File: src/rtl/ra_ddr_seq.sv
// Double-data-rate array sequencer: two request ports share one array, each owning
// alternate clk slots selected by el_sel; reads return through a fixed-latency pipeline.
module ra_ddr_seq #(
   parameter int ADDR_W = 6,
   parameter int DATA_W = 32,
   parameter int RD_LAT = 1
) (
   input  logic              clk,
   input  logic              reset_n,
   input  logic              el_sel,
   input  logic              p0_req_val,
   output logic              p0_req_rdy,
   input  logic              p0_req_we,
   input  logic [ADDR_W-1:0] p0_req_addr,
   input  logic [DATA_W-1:0] p0_req_wdata,
   output logic              p0_rsp_val,
   output logic [DATA_W-1:0] p0_rsp_data,
   input  logic              p1_req_val,
   output logic              p1_req_rdy,
   input  logic              p1_req_we,
   input  logic [ADDR_W-1:0] p1_req_addr,
   input  logic [DATA_W-1:0] p1_req_wdata,
   output logic              p1_rsp_val,
   output logic [DATA_W-1:0] p1_rsp_data,
   output logic              arr_rd,
   output logic              arr_wr,
   output logic [ADDR_W-1:0] arr_addr,
   output logic [DATA_W-1:0] arr_wdata,
   input  logic [DATA_W-1:0] arr_rdata,
   output logic              phase_err
);

   typedef struct packed {
      logic              we;
      logic [ADDR_W-1:0] addr;
      logic [DATA_W-1:0] wdata;
   } req_t;

   req_t [1:0] req_in;
   req_t [1:0] head;
   req_t       cur;
   logic [1:0] req_val;
   logic [1:0] req_rdy;
   logic [1:0] not_empty;
   logic [1:0] pop;

   assign req_in[0] = {p0_req_we, p0_req_addr, p0_req_wdata};
   assign req_in[1] = {p1_req_we, p1_req_addr, p1_req_wdata};
   assign req_val   = {p1_req_val, p0_req_val};
   assign p0_req_rdy = req_rdy[0];
   assign p1_req_rdy = req_rdy[1];

   for (genvar k = 0; k < 2; k++) begin : g_port
      req_t       mem [2];
      logic       wr_ptr;
      logic       rd_ptr;
      logic [1:0] count;
      logic       push;

      // rdy is forced low while reset is held, not just when the FIFO is full.
      assign req_rdy[k]   = reset_n & (count != 2'd2);
      assign push         = req_val[k] & req_rdy[k];
      assign not_empty[k] = (count != 2'd0);
      assign head[k]      = mem[rd_ptr];

      // NOTE: clocked state uses non-blocking assignments so every register samples pre-edge values.
      always_ff @(posedge clk or negedge reset_n) begin
         if (!reset_n) begin
            count  <= 2'd0;
            wr_ptr <= 1'b0;
            rd_ptr <= 1'b0;
         end else begin
            if (push)   wr_ptr <= ~wr_ptr;
            if (pop[k]) rd_ptr <= ~rd_ptr;
            count <= count + 2'(push) - 2'(pop[k]);
         end
      end

      // NOTE: FIFO storage is not reset; count and pointers alone define which entries are live.
      always_ff @(posedge clk) begin
         if (push) mem[wr_ptr] <= req_in[k];
      end
   end

   logic prev_sel;
   logic prev_vld;
   logic phase_hit;
   logic issue;

   // The first cycle after reset has no previous el_sel to compare against.
   assign phase_hit = prev_vld & (el_sel == prev_sel);
   assign cur       = head[el_sel];
   assign issue     = not_empty[el_sel] & ~phase_hit;
   assign pop       = {issue & el_sel, issue & ~el_sel};
   assign arr_rd    = issue & ~cur.we;
   assign arr_wr    = issue & cur.we;
   assign arr_addr  = cur.addr;
   assign arr_wdata = cur.wdata;

   always_ff @(posedge clk or negedge reset_n) begin
      if (!reset_n) begin
         prev_sel  <= 1'b0;
         prev_vld  <= 1'b0;
         phase_err <= 1'b0;
      end else begin
         prev_sel <= el_sel;
         prev_vld <= 1'b1;
         if (phase_hit) phase_err <= 1'b1;
      end
   end

   logic [RD_LAT-1:0] pipe_vld;
   logic [RD_LAT-1:0] pipe_port;
   logic              rsp_hit;
   logic              rsp_port;

   always_ff @(posedge clk or negedge reset_n) begin
      if (!reset_n) begin
         pipe_vld  <= '0;
         pipe_port <= '0;
      end else begin
         pipe_vld[0]  <= arr_rd;
         pipe_port[0] <= el_sel;
         for (int i = 1; i < RD_LAT; i++) begin
            pipe_vld[i]  <= pipe_vld[i-1];
            pipe_port[i] <= pipe_port[i-1];
         end
      end
   end

   assign rsp_hit  = pipe_vld[RD_LAT-1];
   assign rsp_port = pipe_port[RD_LAT-1];

   // Response data holds its last value until that port's next read returns.
   always_ff @(posedge clk or negedge reset_n) begin
      if (!reset_n) begin
         p0_rsp_val  <= 1'b0;
         p1_rsp_val  <= 1'b0;
         p0_rsp_data <= '0;
         p1_rsp_data <= '0;
      end else begin
         p0_rsp_val <= rsp_hit & ~rsp_port;
         p1_rsp_val <= rsp_hit & rsp_port;
         if (rsp_hit & ~rsp_port) p0_rsp_data <= arr_rdata;
         if (rsp_hit & rsp_port)  p1_rsp_data <= arr_rdata;
      end
   end

endmodule

File: config.mk
export PLATFORM = asap7
export DESIGN_NAME = ra_ddr_seq
export DESIGN_NICKNAME = d
export VERILOG_FILES = /design/src/rtl/ra_ddr_seq.sv
export SDC_FILE = /design/constraint.sdc
export NUM_CORES = 1
export LEC_CHECK = 0
export ABC_AREA = 1
export BUFFER_PORTS_ARGS = -buffer_cell BUFx4_ASAP7_75t_R
export CORE_UTILIZATION = 30
export CORNER = TC
export CTS_BUF_LIST = BUFx2_ASAP7_75t_R BUFx4_ASAP7_75t_R BUFx8_ASAP7_75t_R
export DETAILED_ROUTE_END_ITERATION = 12
export PLACE_DENSITY = 0.47
export SLEW_MARGIN = 10
export SYNTH_ARGS = -nofsm -noshare
export SYNTH_HDL_FRONTEND = slang
export SYNTH_SLANG_ARGS = --single-unit
File: constraint.sdc
# times in ps, capacitances in fF
create_clock -name clk -period 280 [get_ports clk]
set_input_delay 56 -clock clk [delete_from_list [all_inputs] [get_ports clk]]
set_output_delay 56 -clock clk [all_outputs]
set_load 0.5 [all_outputs]
# Word level (Yosys, flattened, before mapping)
# Memories as Yosys holds them, arrays and structs flattened.
# Cells that the tools add are included.
[classes] add_sub_neg=4 eq_ne=3 order_cmp=1 reduce_logical=2 n_bitwise=20 muxes=8
[ops] op="2-to-1 mux 39 bit" n=2
[ops] op="bitwise AND 1 bit" n=12
[ops] op="inverter 1 bit" n=8
[ops] op="2-to-1 mux 1 bit" n=6
[ops] op="adder 2 x 1 -> 2 bit" n=2
[ops] op="inequality test 2 bit (second input constant)" n=2
[ops] op="nonzero test 2 bit" n=2
[ops] op="subtractor 2 x 1 -> 2 bit" n=2
[ops] op="< comparator 1 x 2 -> 1 bit (second input constant)" n=1
[ops] op="== test 1 bit" n=1
[word_totals] elab_cells=54 output_inout_bits=109 register_bits=78 ramBits=156 n_memories=2 in_bits=115
[mem_list] memory="g_port[0].mem" words=2 word_bits=39 rd=1 rd_clocked_by_memory_dff=0 write_ports=1 line="54" source="req_t mem [2];"
[mem_list] memory="g_port[1].mem" words=2 word_bits=39 rd=1 rd_clocked_by_memory_dff=0 write_ports=1 line="54"

# Depth between registers and ports, before layout
# Gate-level depths: netlist (run 1).
[depth] ltp_word=6 depth_mapped=7 ltp_nobuf=7

# Least setup slack after synthesis (run 1)
# Ideal clock, no wire load.
[synth_path] path_type="input to output" start="input el_sel" end="output arr_addr[0]" required_ps=224.0 setup_slack_ps=7.2 arrival_time_ps=216.8 path_stages=7 n_path_buf=3 path_cell_list="BUFx3 > INVx2 > BUFx2 > BUFx2 > AO21x1 > AO21x1 > NAND2x1"
[synth_via] elab_chain_cells=2
[synth_lines] element="start, declared" line="10" source="input logic el_sel,"
[synth_lines] element="2-to-1 mux 39 bit (not written as such) (2 in series)" line="92" source="assign cur = head[el_sel];"
[synth_lines] element="end, declared" line="27" source="output logic [ADDR_W-1:0] arr_addr,"
# Every way passes these cells. The select of a mux whose other input is x is not followed.

# Final worst setup path (run 1)
[layout_path] start="register g_port[0].rd_ptr" end="output arr_wdata[9]"
[layout_via] elab_chain_cells=3
[layout_lines] element="start, declared" line="56" source="logic rd_ptr;"
[layout_lines] element="start signal, assigned" line="74" source="if (pop[k]) rd_ptr <= ~rd_ptr;"
[layout_lines] element="memory read (2 x 39 bit)"
[layout_lines] element="2-to-1 mux 39 bit (not written as such) (2 in series)" line="92"
[layout_lines] element="end, declared" line="28" source="output logic [DATA_W-1:0] arr_wdata,"
# Every way passes these cells. The select of a mux whose other input is x is not followed.

==> flow_summary.toml, run 1 <==
[cells_and_area]
fin_util = 0.405
drive_above_1_share = 0.325
area_growth_pct = 33.0
multiInputGateArea_um2 = 60.7
final_net_count = 1617
filler_cell_count = 2467
sequential_cell_area_um2 = 75.1
antenna_diode_count = 0

[synthesis]
syn-cell-area_um2 = 147
syn_inst = 1064
synth.yosys.warnings = 1
synth_top_flop_cell = "DFFHQNx1_ASAP7_75t_R"
synth-async-reset-ratio = 0.333
synth_seq_cells = 234
synth.most_common_cell = "AO21x1_ASAP7_75t_R"
ys_top_cells_by_area = "DFFHQNx1_ASAP7_75t_R 31%, AO21x1_ASAP7_75t_R 21%, DFFASRHQNx1_ASAP7_75t_R 20%"
netlist.top_cell.by_area = "DFFHQNx1_ASAP7_75t_R"
ys_types = 27
synthesis.area_per_instance_um2 = 0.138
yosys.area.top_type_share = 0.310
yosysSeqAreaShare = 0.512
post_synth_most_frequent_cells = "357 x AO21x1_ASAP7_75t_R, 225 x NOR2x1_ASAP7_75t_R, 156 x DFFHQNx1_ASAP7_75t_R"

[timing]
timing_hold_violations_final = 0
period_utilisation_layout = 1.23
rsz_0062_raised_after_global_routing = "true"
timing.final.ws_setup_ps = -63.1
setup_total_negative_slack_ps = -2320
setup-violations-final = 41
whs_ps = 6.31
slew_violations = 0
timing.fmax_mhz = 2910
clock_skew_ps = 5.36
timing_worst_slew_pin_value_ps = 135
slew_headroom = 0.577
final.min_clock_period_ps = 343

[detailed_routing]
vias = 10612
drtPass1Iterations = 3
route.m3.wl_um = 1630
routed.top_layer = "M5"
m2Wirelength_um = 1720
wirelength_um = 3750
detailroute.wirelength.m4_um = 250
viasPerCell = 6.29
drc = 0
detail_route.wl_per_cell_um = 2.22
ant_nets = 0
first_iter_violations = 143

[floorplan]
fp.coreArea_um2 = 482
placement_rows = 81
top_level_ports = 224
initial_core_util = 0.304
vertical_extent_of_the_die_um = 24.1
floorplan.die.width_um = 24.1
die_area_um2 = 581

[run_status]
outcome = "complete, but fails checks"
violations = "negative setup slack"

[critical_path]
timing.setup.critical_path_class = "register to output port"
sequence_of_cells_on_the_critical_path = "INVx2 -> BUFx6f -> AO21x1 -> AO21x1 -> NAND2x1 -> BUFx4f"
reg2reg_from = "g_port[0].count[0]"
cp_num_buf_inv = 3
critPathMostFrequentCell = "AO21x1_ASAP7_75t_R"
crit_slowest_cell = "DFFASRHQNx1_ASAP7_75t_R"
worstRegToRegCells = 8
rrSetupSlack_ps = 12
worstPathRequired_ps = 224
arrival_ps = 287
critical_path.reg2reg.endpoint = "g_port[0].mem[1][29]"
cp_slowest_stage_delay_ps = 63
worst_setup_sp_type = "register"
critical_path.top_delay_family = "buffers and inverters"
crit_path_end_kind = "output port"
timing.critical_path.fanout_max = 15

[pwr]
swShare = 0.310
cellLeakagePower_nw = 154
power_frac_seq = 0.409
comb_power_share = 0.426
max_vdd_drop_v = 0.00694
switch_pwr_w = 0.00163
cellInternalPower_w = 0.00363
cellPowerDensity_nw_per_um2 = 27000
proportion_of_power_drawn_by_the_clock_network = 0.165

[grt]
grt_first_pass_wirelength_um = 5700
grt_resource_usage_total = 0.0764
grt_max_degree = 79
overflow = 0
first_global_vias = 10033

[hold_path]
hold_path_end = "prev_sel"
timing.hold.worst_path_depth = 2
min_from = "el_sel"
hold_path.class = "primary input to register"

[clock_tree]
numCtsBuffers = 31
cts.root.buffer_cell = "BUFx8_ASAP7_75t_R"
clock_latency_ps = 85
clk_path_buf_depth = 3
count_of_h_tree_levels_built_during_cts = 1
tritoncts = "done"
numClockSinks = 234
clk_transition_reported_paths_ps = 15

[run]
timing.max_cap.violations = 0

[place]
dp_slack_ps = -11.6
port_buffers = 223
place.detailed.hpwl_um = 2580
place_congestion = 0.526
-- stage by stage --
step	total power (W)	cells	instance area, um^2
2_1_floorplan	0.00364	1142	150
3_3_place_gp	0.00430	1506	176
3_5_place_dp	0.00430	1506	176
4_1_cts	0.00527	1680	194
5_1_grt	0.00547	1687	195
6_report	0.00526	1687	195
-- worst max-delay path by stage --
stage	start	endpoint	slack, ps	cells after the start
2_1_floorplan	el_sel	arr_addr[0]	7	7
3_5_place_dp	el_sel	arr_wdata[27]	-12	7
3_3_place_gp	el_sel	arr_wdata[27]	-12	7
5_1_grt	g_port[0].rd_ptr	arr_wdata[10]	-80	6
6_report	g_port[0].rd_ptr	arr_wdata[9]	-63	6
4_1_cts	g_port[0].rd_ptr	arr_rd	-69	5
-- power by group through the flow --
stage	registers [W]	clock network (W)	logic (W)
global route	0.00219	0.000919	0.00237
detailed placement	0.00219	0	0.00212
finish	0.00215	0.000866	0.00224
global placement	0.00219	0	0.00211
floorplan	0.00215	0	0.00149
CTS	0.00216	0.000885	0.00223
-- cells in the final DEF (no fill, tap or decap) --
cell                      count
NAND2x2_ASAP7_75t_R           1
NOR2x2_ASAP7_75t_R            2
AO21x2_ASAP7_75t_R           20
BUFx3_ASAP7_75t_R            33
AOI22x1_ASAP7_75t_R           1
BUFx10_ASAP7_75t_R            1
AOI21x1_ASAP7_75t_R           8
BUFx2_ASAP7_75t_R           120
CKINVDCx5p33_ASAP7_75t_R      1
BUFx4_ASAP7_75t_R           188
OA211x2_ASAP7_75t_R           1
NOR2x1_ASAP7_75t_R          225
AND2x2_ASAP7_75t_R            1
INVx1_ASAP7_75t_R            76
AOI211x1_ASAP7_75t_R          1
INVx2_ASAP7_75t_R             8
TIEHIx1_ASAP7_75t_R          79
AO21x1_ASAP7_75t_R          357
BUFx8_ASAP7_75t_R            37
XNOR2x2_ASAP7_75t_R           2
NAND2x1_ASAP7_75t_R          42
XOR2x2_ASAP7_75t_R            7
NOR3x1_ASAP7_75t_R            1
BUFx12f_ASAP7_75t_R           1
INVx3_ASAP7_75t_R             4
BUFx4f_ASAP7_75t_R           36
OAI21x1_ASAP7_75t_R           3
AND3x1_ASAP7_75t_R            3
DFFASRHQNx1_ASAP7_75t_R      78
DFFHQNx1_ASAP7_75t_R        156
BUFx6f_ASAP7_75t_R           32
-- sequential cells by signal, indices dropped and copies added, names as in the netlist --
signal	count
g_port.wr_ptr	2
pipe_vld	1
phase_err	1
p0_rsp_data	32
p1_rsp_data	32
p1_rsp_val	1
g_port.rd_ptr	2
prev_vld	1
g_port.mem	156
prev_sel	1
p0_rsp_val	1
g_port.count	4
-- per-layer routing --
| metal | vias up | GRT usage |
|---|---|---|
| M1 | 4253 | - |
| M2 | 5719 | 0.195 |
| M3 | 469 | 0.139 |
| M4 | 171 | 0.0212 |
| M5 | 0 | 0.0222 |
| M6 | 0 | 0 |
| M7 | - | 0 |
-- worst register-to-register path, stage delays in order, from the launching register on --
cell,delay (ps)
DFFASRHQNx1_ASAP7_75t_R,67
BUFx3_ASAP7_75t_R,28
AOI21x1_ASAP7_75t_R,22
BUFx3_ASAP7_75t_R,26
NAND2x2_ASAP7_75t_R,15
NOR2x2_ASAP7_75t_R,22
BUFx3_ASAP7_75t_R,39
NOR2x1_ASAP7_75t_R,20
AO21x1_ASAP7_75t_R,24
-- layout make-up --
cell class	count	share of cell area
sequential	234	0.385
clock buffer	47	0.0371
tie	79	0.0177
inverter	80	0.0185
multi-input combinational	675	0.311
timing repair buffer	401	0.202
tap	162	0.0242
clock inverter	9	0.00404
-- repair_timing --
action / 4_1_cts / 5_1_grt
endpoints found under the setup margin: 42 / 76
gates resized for setup: 44 / 16
pin swaps: 14 / 14
hold buffers: 111 / 0
endpoints found under the hold margin: 214 / 0
setup buffers: 5 / 6
gates cloned: 2 / 1
-- cells by family (layout without fill, tap and decap cells) --
kind of cell    Yosys count  count (layout)  synth area share
xor+xnor                  9               9           0.00984
buf+inv                 154             537            0.0736
compound gates          391             391             0.239
other cells               1              79          0.000298
simple gates            275             275             0.166
flops                   234             234             0.512
(Power assumes the default switching activity.)
==> run 2: changes to the inputs <==
SKIP_CTS_REPAIR_TIMING = 1   (was not set)
==> flow_summary.toml, run 2 (same netlist as run 1, synthesis figures left out) <==
[pwr]
switch_pwr_w = 0.00162
swShare = 0.310
max_vdd_drop_v = 0.00719
cellPowerDensity_nw_per_um2 = 26900
proportion_of_power_drawn_by_the_clock_network = 0.166
cellLeakagePower_nw = 153
power_frac_seq = 0.413
comb_power_share = 0.422
cellInternalPower_w = 0.00360

[timing]
whs_ps = 6.14
clock_skew_ps = 5.41
slew_violations = 0
timing.final.ws_setup_ps = -71.4
timing.fmax_mhz = 2850
rsz_0062_raised_after_global_routing = "true"
final.min_clock_period_ps = 351
slew_headroom = 0.580
setup-violations-final = 41
timing_worst_slew_pin_value_ps = 135
period_utilisation_layout = 1.25
timing_hold_violations_final = 0

[critical_path]
worstPathRequired_ps = 224
crit_path_end_kind = "output port"
rrSetupSlack_ps = 6
worst_setup_sp_type = "register"
timing.critical_path.fanout_max = 40
reg2reg_from = "g_port[0].count[1]"
timing.setup.critical_path_class = "register to output port"
arrival_ps = 295
worstRegToRegCells = 9
critical_path.reg2reg.endpoint = "g_port[0].mem[1][35]"

[cells_and_area]
largestRegisters = "g_port.mem: 156 flops, p0_rsp_data: 32 flops, p1_rsp_data: 32 flops"
filler_cell_count = 2471
final_net_count = 1611
layout_commonest_cell = "AO21x1_ASAP7_75t_R"
antenna_diode_count = 0
layoutNonFillerInstCount = 1681
area_growth_pct = 32.4
largest_reg_flops = 156
sequential_cell_area_um2 = 75.1
drive_above_1_share = 0.323
multiInputGateArea_um2 = 60.7
final_cell_mix = "357 x AO21x1_ASAP7_75t_R, 225 x NOR2x1_ASAP7_75t_R, 187 x BUFx4_ASAP7_75t_R"
register_ranked_first_by_flip_flop_count = "g_port.mem"

[clock_tree]
clock_latency_ps = 85
clk_path_buf_depth = 3
clk_transition_reported_paths_ps = 15
numClockSinks = 234
cts.root.buffer_cell = "BUFx8_ASAP7_75t_R"
tritoncts = "done"
numCtsBuffers = 31
count_of_h_tree_levels_built_during_cts = 1

[detailed_routing]
m2Wirelength_um = 1680
first_iter_violations = 126
routed.top_layer = "M5"
vias = 10537
detail_route.wl_per_cell_um = 2.20
wirelength_um = 3700
detailroute.wirelength.m4_um = 256
viasPerCell = 6.27
drtPass1Iterations = 3
route.m3.wl_um = 1600
drc = 0
ant_nets = 0

[place]
place_congestion = 0.526
dp_slack_ps = -11.6
place.detailed.hpwl_um = 2580
port_buffers = 223
placed_cells_incl_taps = 1506

[grt]
grt_max_degree = 79
overflow = 0
first_global_vias = 9461
grt_first_pass_wirelength_um = 5500
grt_resource_usage_total = 0.0744

[run]
timing.max_cap.violations = 0

[hold_path]
hold_path.class = "primary input to register"
timing.hold.worst_path_depth = 2
min_from = "el_sel"
hold_path_end = "prev_sel"

[floorplan]
die_area_um2 = 581
initial_core_util = 0.304
placement_rows = 81
floorplan.die.width_um = 24.1
fp.coreArea_um2 = 482
vertical_extent_of_the_die_um = 24.1
top_level_ports = 224

[run_status]
violations = "negative setup slack"
outcome = "complete, but fails checks"
-- run 2: routing by layer --
layer	global-route usage	up-vias
M5	0.0227	0
M2	0.182	5657
M4	0.0300	173
M3	0.133	466
M7	0	-
M1	-	4241
M6	0	0
-- run 2: layout make-up --
| type | instances | share of cell area |
|---|---|---|
| Timing Repair Buffer | 395 | 0.198 |
| Inverter | 80 | 0.0187 |
| Multi-Input combinational cell | 675 | 0.313 |
| Tie cell | 79 | 0.0178 |
| Sequential cell | 234 | 0.387 |
| Clock buffer | 47 | 0.0372 |
| Clock inverter | 9 | 0.00405 |
| Tap cell | 162 | 0.0243 |
-- run 2: worst max path at each step --
stage | start | to
floorplan | el_sel | arr_addr[0]
global placement | el_sel | arr_wdata[27]
detailed placement | el_sel | arr_wdata[27]
CTS | g_port[0].rd_ptr | arr_wdata[21]
global route | g_port[0].rd_ptr | arr_rd
finish | g_port[0].rd_ptr | arr_rd
-- run 2: per-stage QoR --
stage,power [W],instance area [um^2],setup TNS (ps),utilization
5_1_grt,0.00543,194,-3182,0.403
3_3_place_gp,0.00430,176,-78.0,0.366
6_report,0.00522,194,-2497,0.403
3_5_place_dp,0.00430,176,-93.0,0.366
4_1_cts,0.00517,184,-3415,0.383
2_1_floorplan,0.00364,150,0,-
-- run 2: power by group through the flow --
stage          Combinational, W  Clock (W)  Sequential [W]
6_report                0.00220   0.000866         0.00215
2_1_floorplan           0.00149          0         0.00215
5_1_grt                 0.00232   0.000919         0.00219
3_3_place_gp            0.00211          0         0.00219
4_1_cts                 0.00213   0.000885         0.00216
3_5_place_dp            0.00212          0         0.00219
-- run 2: critical path, stage by stage (launching register included) --
cell and delay (ps):
DFFASRHQNx1_ASAP7_75t_R 68, BUFx10_ASAP7_75t_R 43, AO21x1_ASAP7_75t_R 30, OA211x2_ASAP7_75t_R 38, BUFx4_ASAP7_75t_R 29
==> run 3: changes to the inputs <==
MAX_ROUTING_LAYER = M5   (was not set)
==> flow_summary.toml, run 3 (same netlist as run 1, synthesis figures left out) <==
[run]
timing.max_cap.violations = 0

[cells_and_area]
largest_reg_flops = 156
area_growth_pct = 31.2
final_net_count = 1602
fin_util = 0.399
layout_commonest_cell = "AO21x1_ASAP7_75t_R"
drive_above_1_share = 0.316
antenna_diode_count = 0
final_cell_mix = "357 x AO21x1_ASAP7_75t_R, 224 x NOR2x1_ASAP7_75t_R, 187 x BUFx4_ASAP7_75t_R"
largestRegisters = "g_port.mem: 156 flops, p0_rsp_data: 32 flops, p1_rsp_data: 32 flops"
register_ranked_first_by_flip_flop_count = "g_port.mem"
layoutNonFillerInstCount = 1667
design_area_um2 = 192

[detailed_routing]
drtPass1Iterations = 3
vias = 10251
viasPerCell = 6.15
first_iter_violations = 207
wirelength_um = 3600
drc = 0
ant_nets = 0
detail_route.wl_per_cell_um = 2.16

[clock_tree]
count_of_h_tree_levels_built_during_cts = 1
clock_latency_ps = 84
tritoncts = "done"
numCtsBuffers = 30
cts.root.buffer_cell = "BUFx8_ASAP7_75t_R"
clk_path_buf_depth = 3
numClockSinks = 234
clk_transition_reported_paths_ps = 15

[run_status]
outcome = "complete, but fails checks"
violations = "negative setup slack"

[timing]
rsz_0062_raised_after_global_routing = "true"
timing_hold_violations_final = 0
slew_violations = 0
setup_total_negative_slack_ps = -2465
timing.final.ws_setup_ps = -66.5
period_utilisation_layout = 1.24
setup-violations-final = 40
slew_headroom = 0.429
timing.fmax_mhz = 2890
whs_ps = 8.14
clock_skew_ps = 5.63
timing_worst_slew_pin_value_ps = 183
final.min_clock_period_ps = 346

[floorplan]
top_level_ports = 224
die_area_um2 = 581
vertical_extent_of_the_die_um = 24.1
floorplan.die.width_um = 24.1
initial_core_util = 0.304
placement_rows = 81
fp.coreArea_um2 = 482

[grt]
overflow = 0
grt_first_pass_wirelength_um = 5380
grt_max_degree = 79
first_global_vias = 9342
grt_resource_usage_total = 0.0949

[critical_path]
cp_slowest_stage_delay_ps = 67
worstPathRequired_ps = 224
timing.setup.critical_path_class = "register to output port"
crit_path_end_kind = "output port"
worst_setup_sp_type = "register"
sequence_of_cells_on_the_critical_path = "INVx2 -> BUFx6f -> AO21x1 -> AO21x1 -> NAND2x1 -> BUFx4"
arrival_ps = 290
critPathMostFrequentCell = "AO21x1_ASAP7_75t_R"
critical_path.reg2reg.endpoint = "g_port[1].mem[1][37]"
rrSetupSlack_ps = 6
timing.critical_path.fanout_max = 15
worstRegToRegCells = 8
crit_slowest_cell = "DFFASRHQNx1_ASAP7_75t_R"
reg2reg_from = "g_port[1].count[1]"

[hold_path]
min_from = "el_sel"
hold_path_end = "prev_sel"
timing.hold.worst_path_depth = 2
hold_path.class = "primary input to register"

[pwr]
cellLeakagePower_nw = 150
max_vdd_drop_v = 0.00938
cellPowerDensity_nw_per_um2 = 26700

[place]
place.detailed.hpwl_um = 2510
place_congestion = 0.585
placed_cells_incl_taps = 1499
dpl_cell_area_um2 = 176
port_buffers = 223
run 3: layout make-up:
type | instances | area, um^2
Clock buffer | 46 | 6.82
Timing Repair Buffer | 387 | 37.7
Fill cell | 2430 | 289
Multi-Input combinational cell | 675 | 60.8
Clock inverter | 4 | 0.219
Tie cell | 79 | 3.46
Inverter | 80 | 3.62
Tap cell | 162 | 4.72
Sequential cell | 234 | 75.1
run 3: worst max-delay path by stage:
| stage | startpoint | to | cells past startpoint |
|---|---|---|---|
| final | g_port[0].rd_ptr | arr_wdata[8] | 6 |
| after global routing | g_port[0].rd_ptr | arr_wdata[24] | 6 |
| after CTS | g_port[0].rd_ptr | arr_wdata[24] | 6 |
| after detailed placement | el_sel | arr_wdata[27] | 7 |
| after global placement | el_sel | arr_wdata[27] | 7 |
| after floorplan | el_sel | arr_addr[0] | 7 |
run 3: power breakdown:
part | switching, W | internal [W]
Clock | 0.000347 | 0.000453
Sequential | 0.000343 | 0.00181
Combinational | 0.000889 | 0.00129
Total | 0.00158 | 0.00356
run 3: metrics by stage:
step | setup WS (ps) | total power [W]
after CTS | -90.8 | 0.00509
after detailed placement | -8.49 | 0.00429
final | -66.5 | 0.00513
after floorplan | 7.22 | 0.00364
after global routing | -81.9 | 0.00535
after global placement | -12.2 | 0.00429
run 3: layer usage:
| layer | vias up | wire length, um | global-route usage |
|---|---|---|---|
| M2 | 5440 | 1630 | 0.177 |
| M7 | - | 0 | - |
| M3 | 434 | 1570 | 0.131 |
| M1 | 4218 | - | - |
| M5 | 0 | 165 | 0.0248 |
| M6 | 0 | 0 | - |
| M4 | 159 | 233 | 0.0273 |
run 3: critical path, delay by kind of cell (launching register included):
family	cells	cell delay [ps]
simple gates	1	12
buf+inv	3	74
compound gates	2	50
flops	1	67
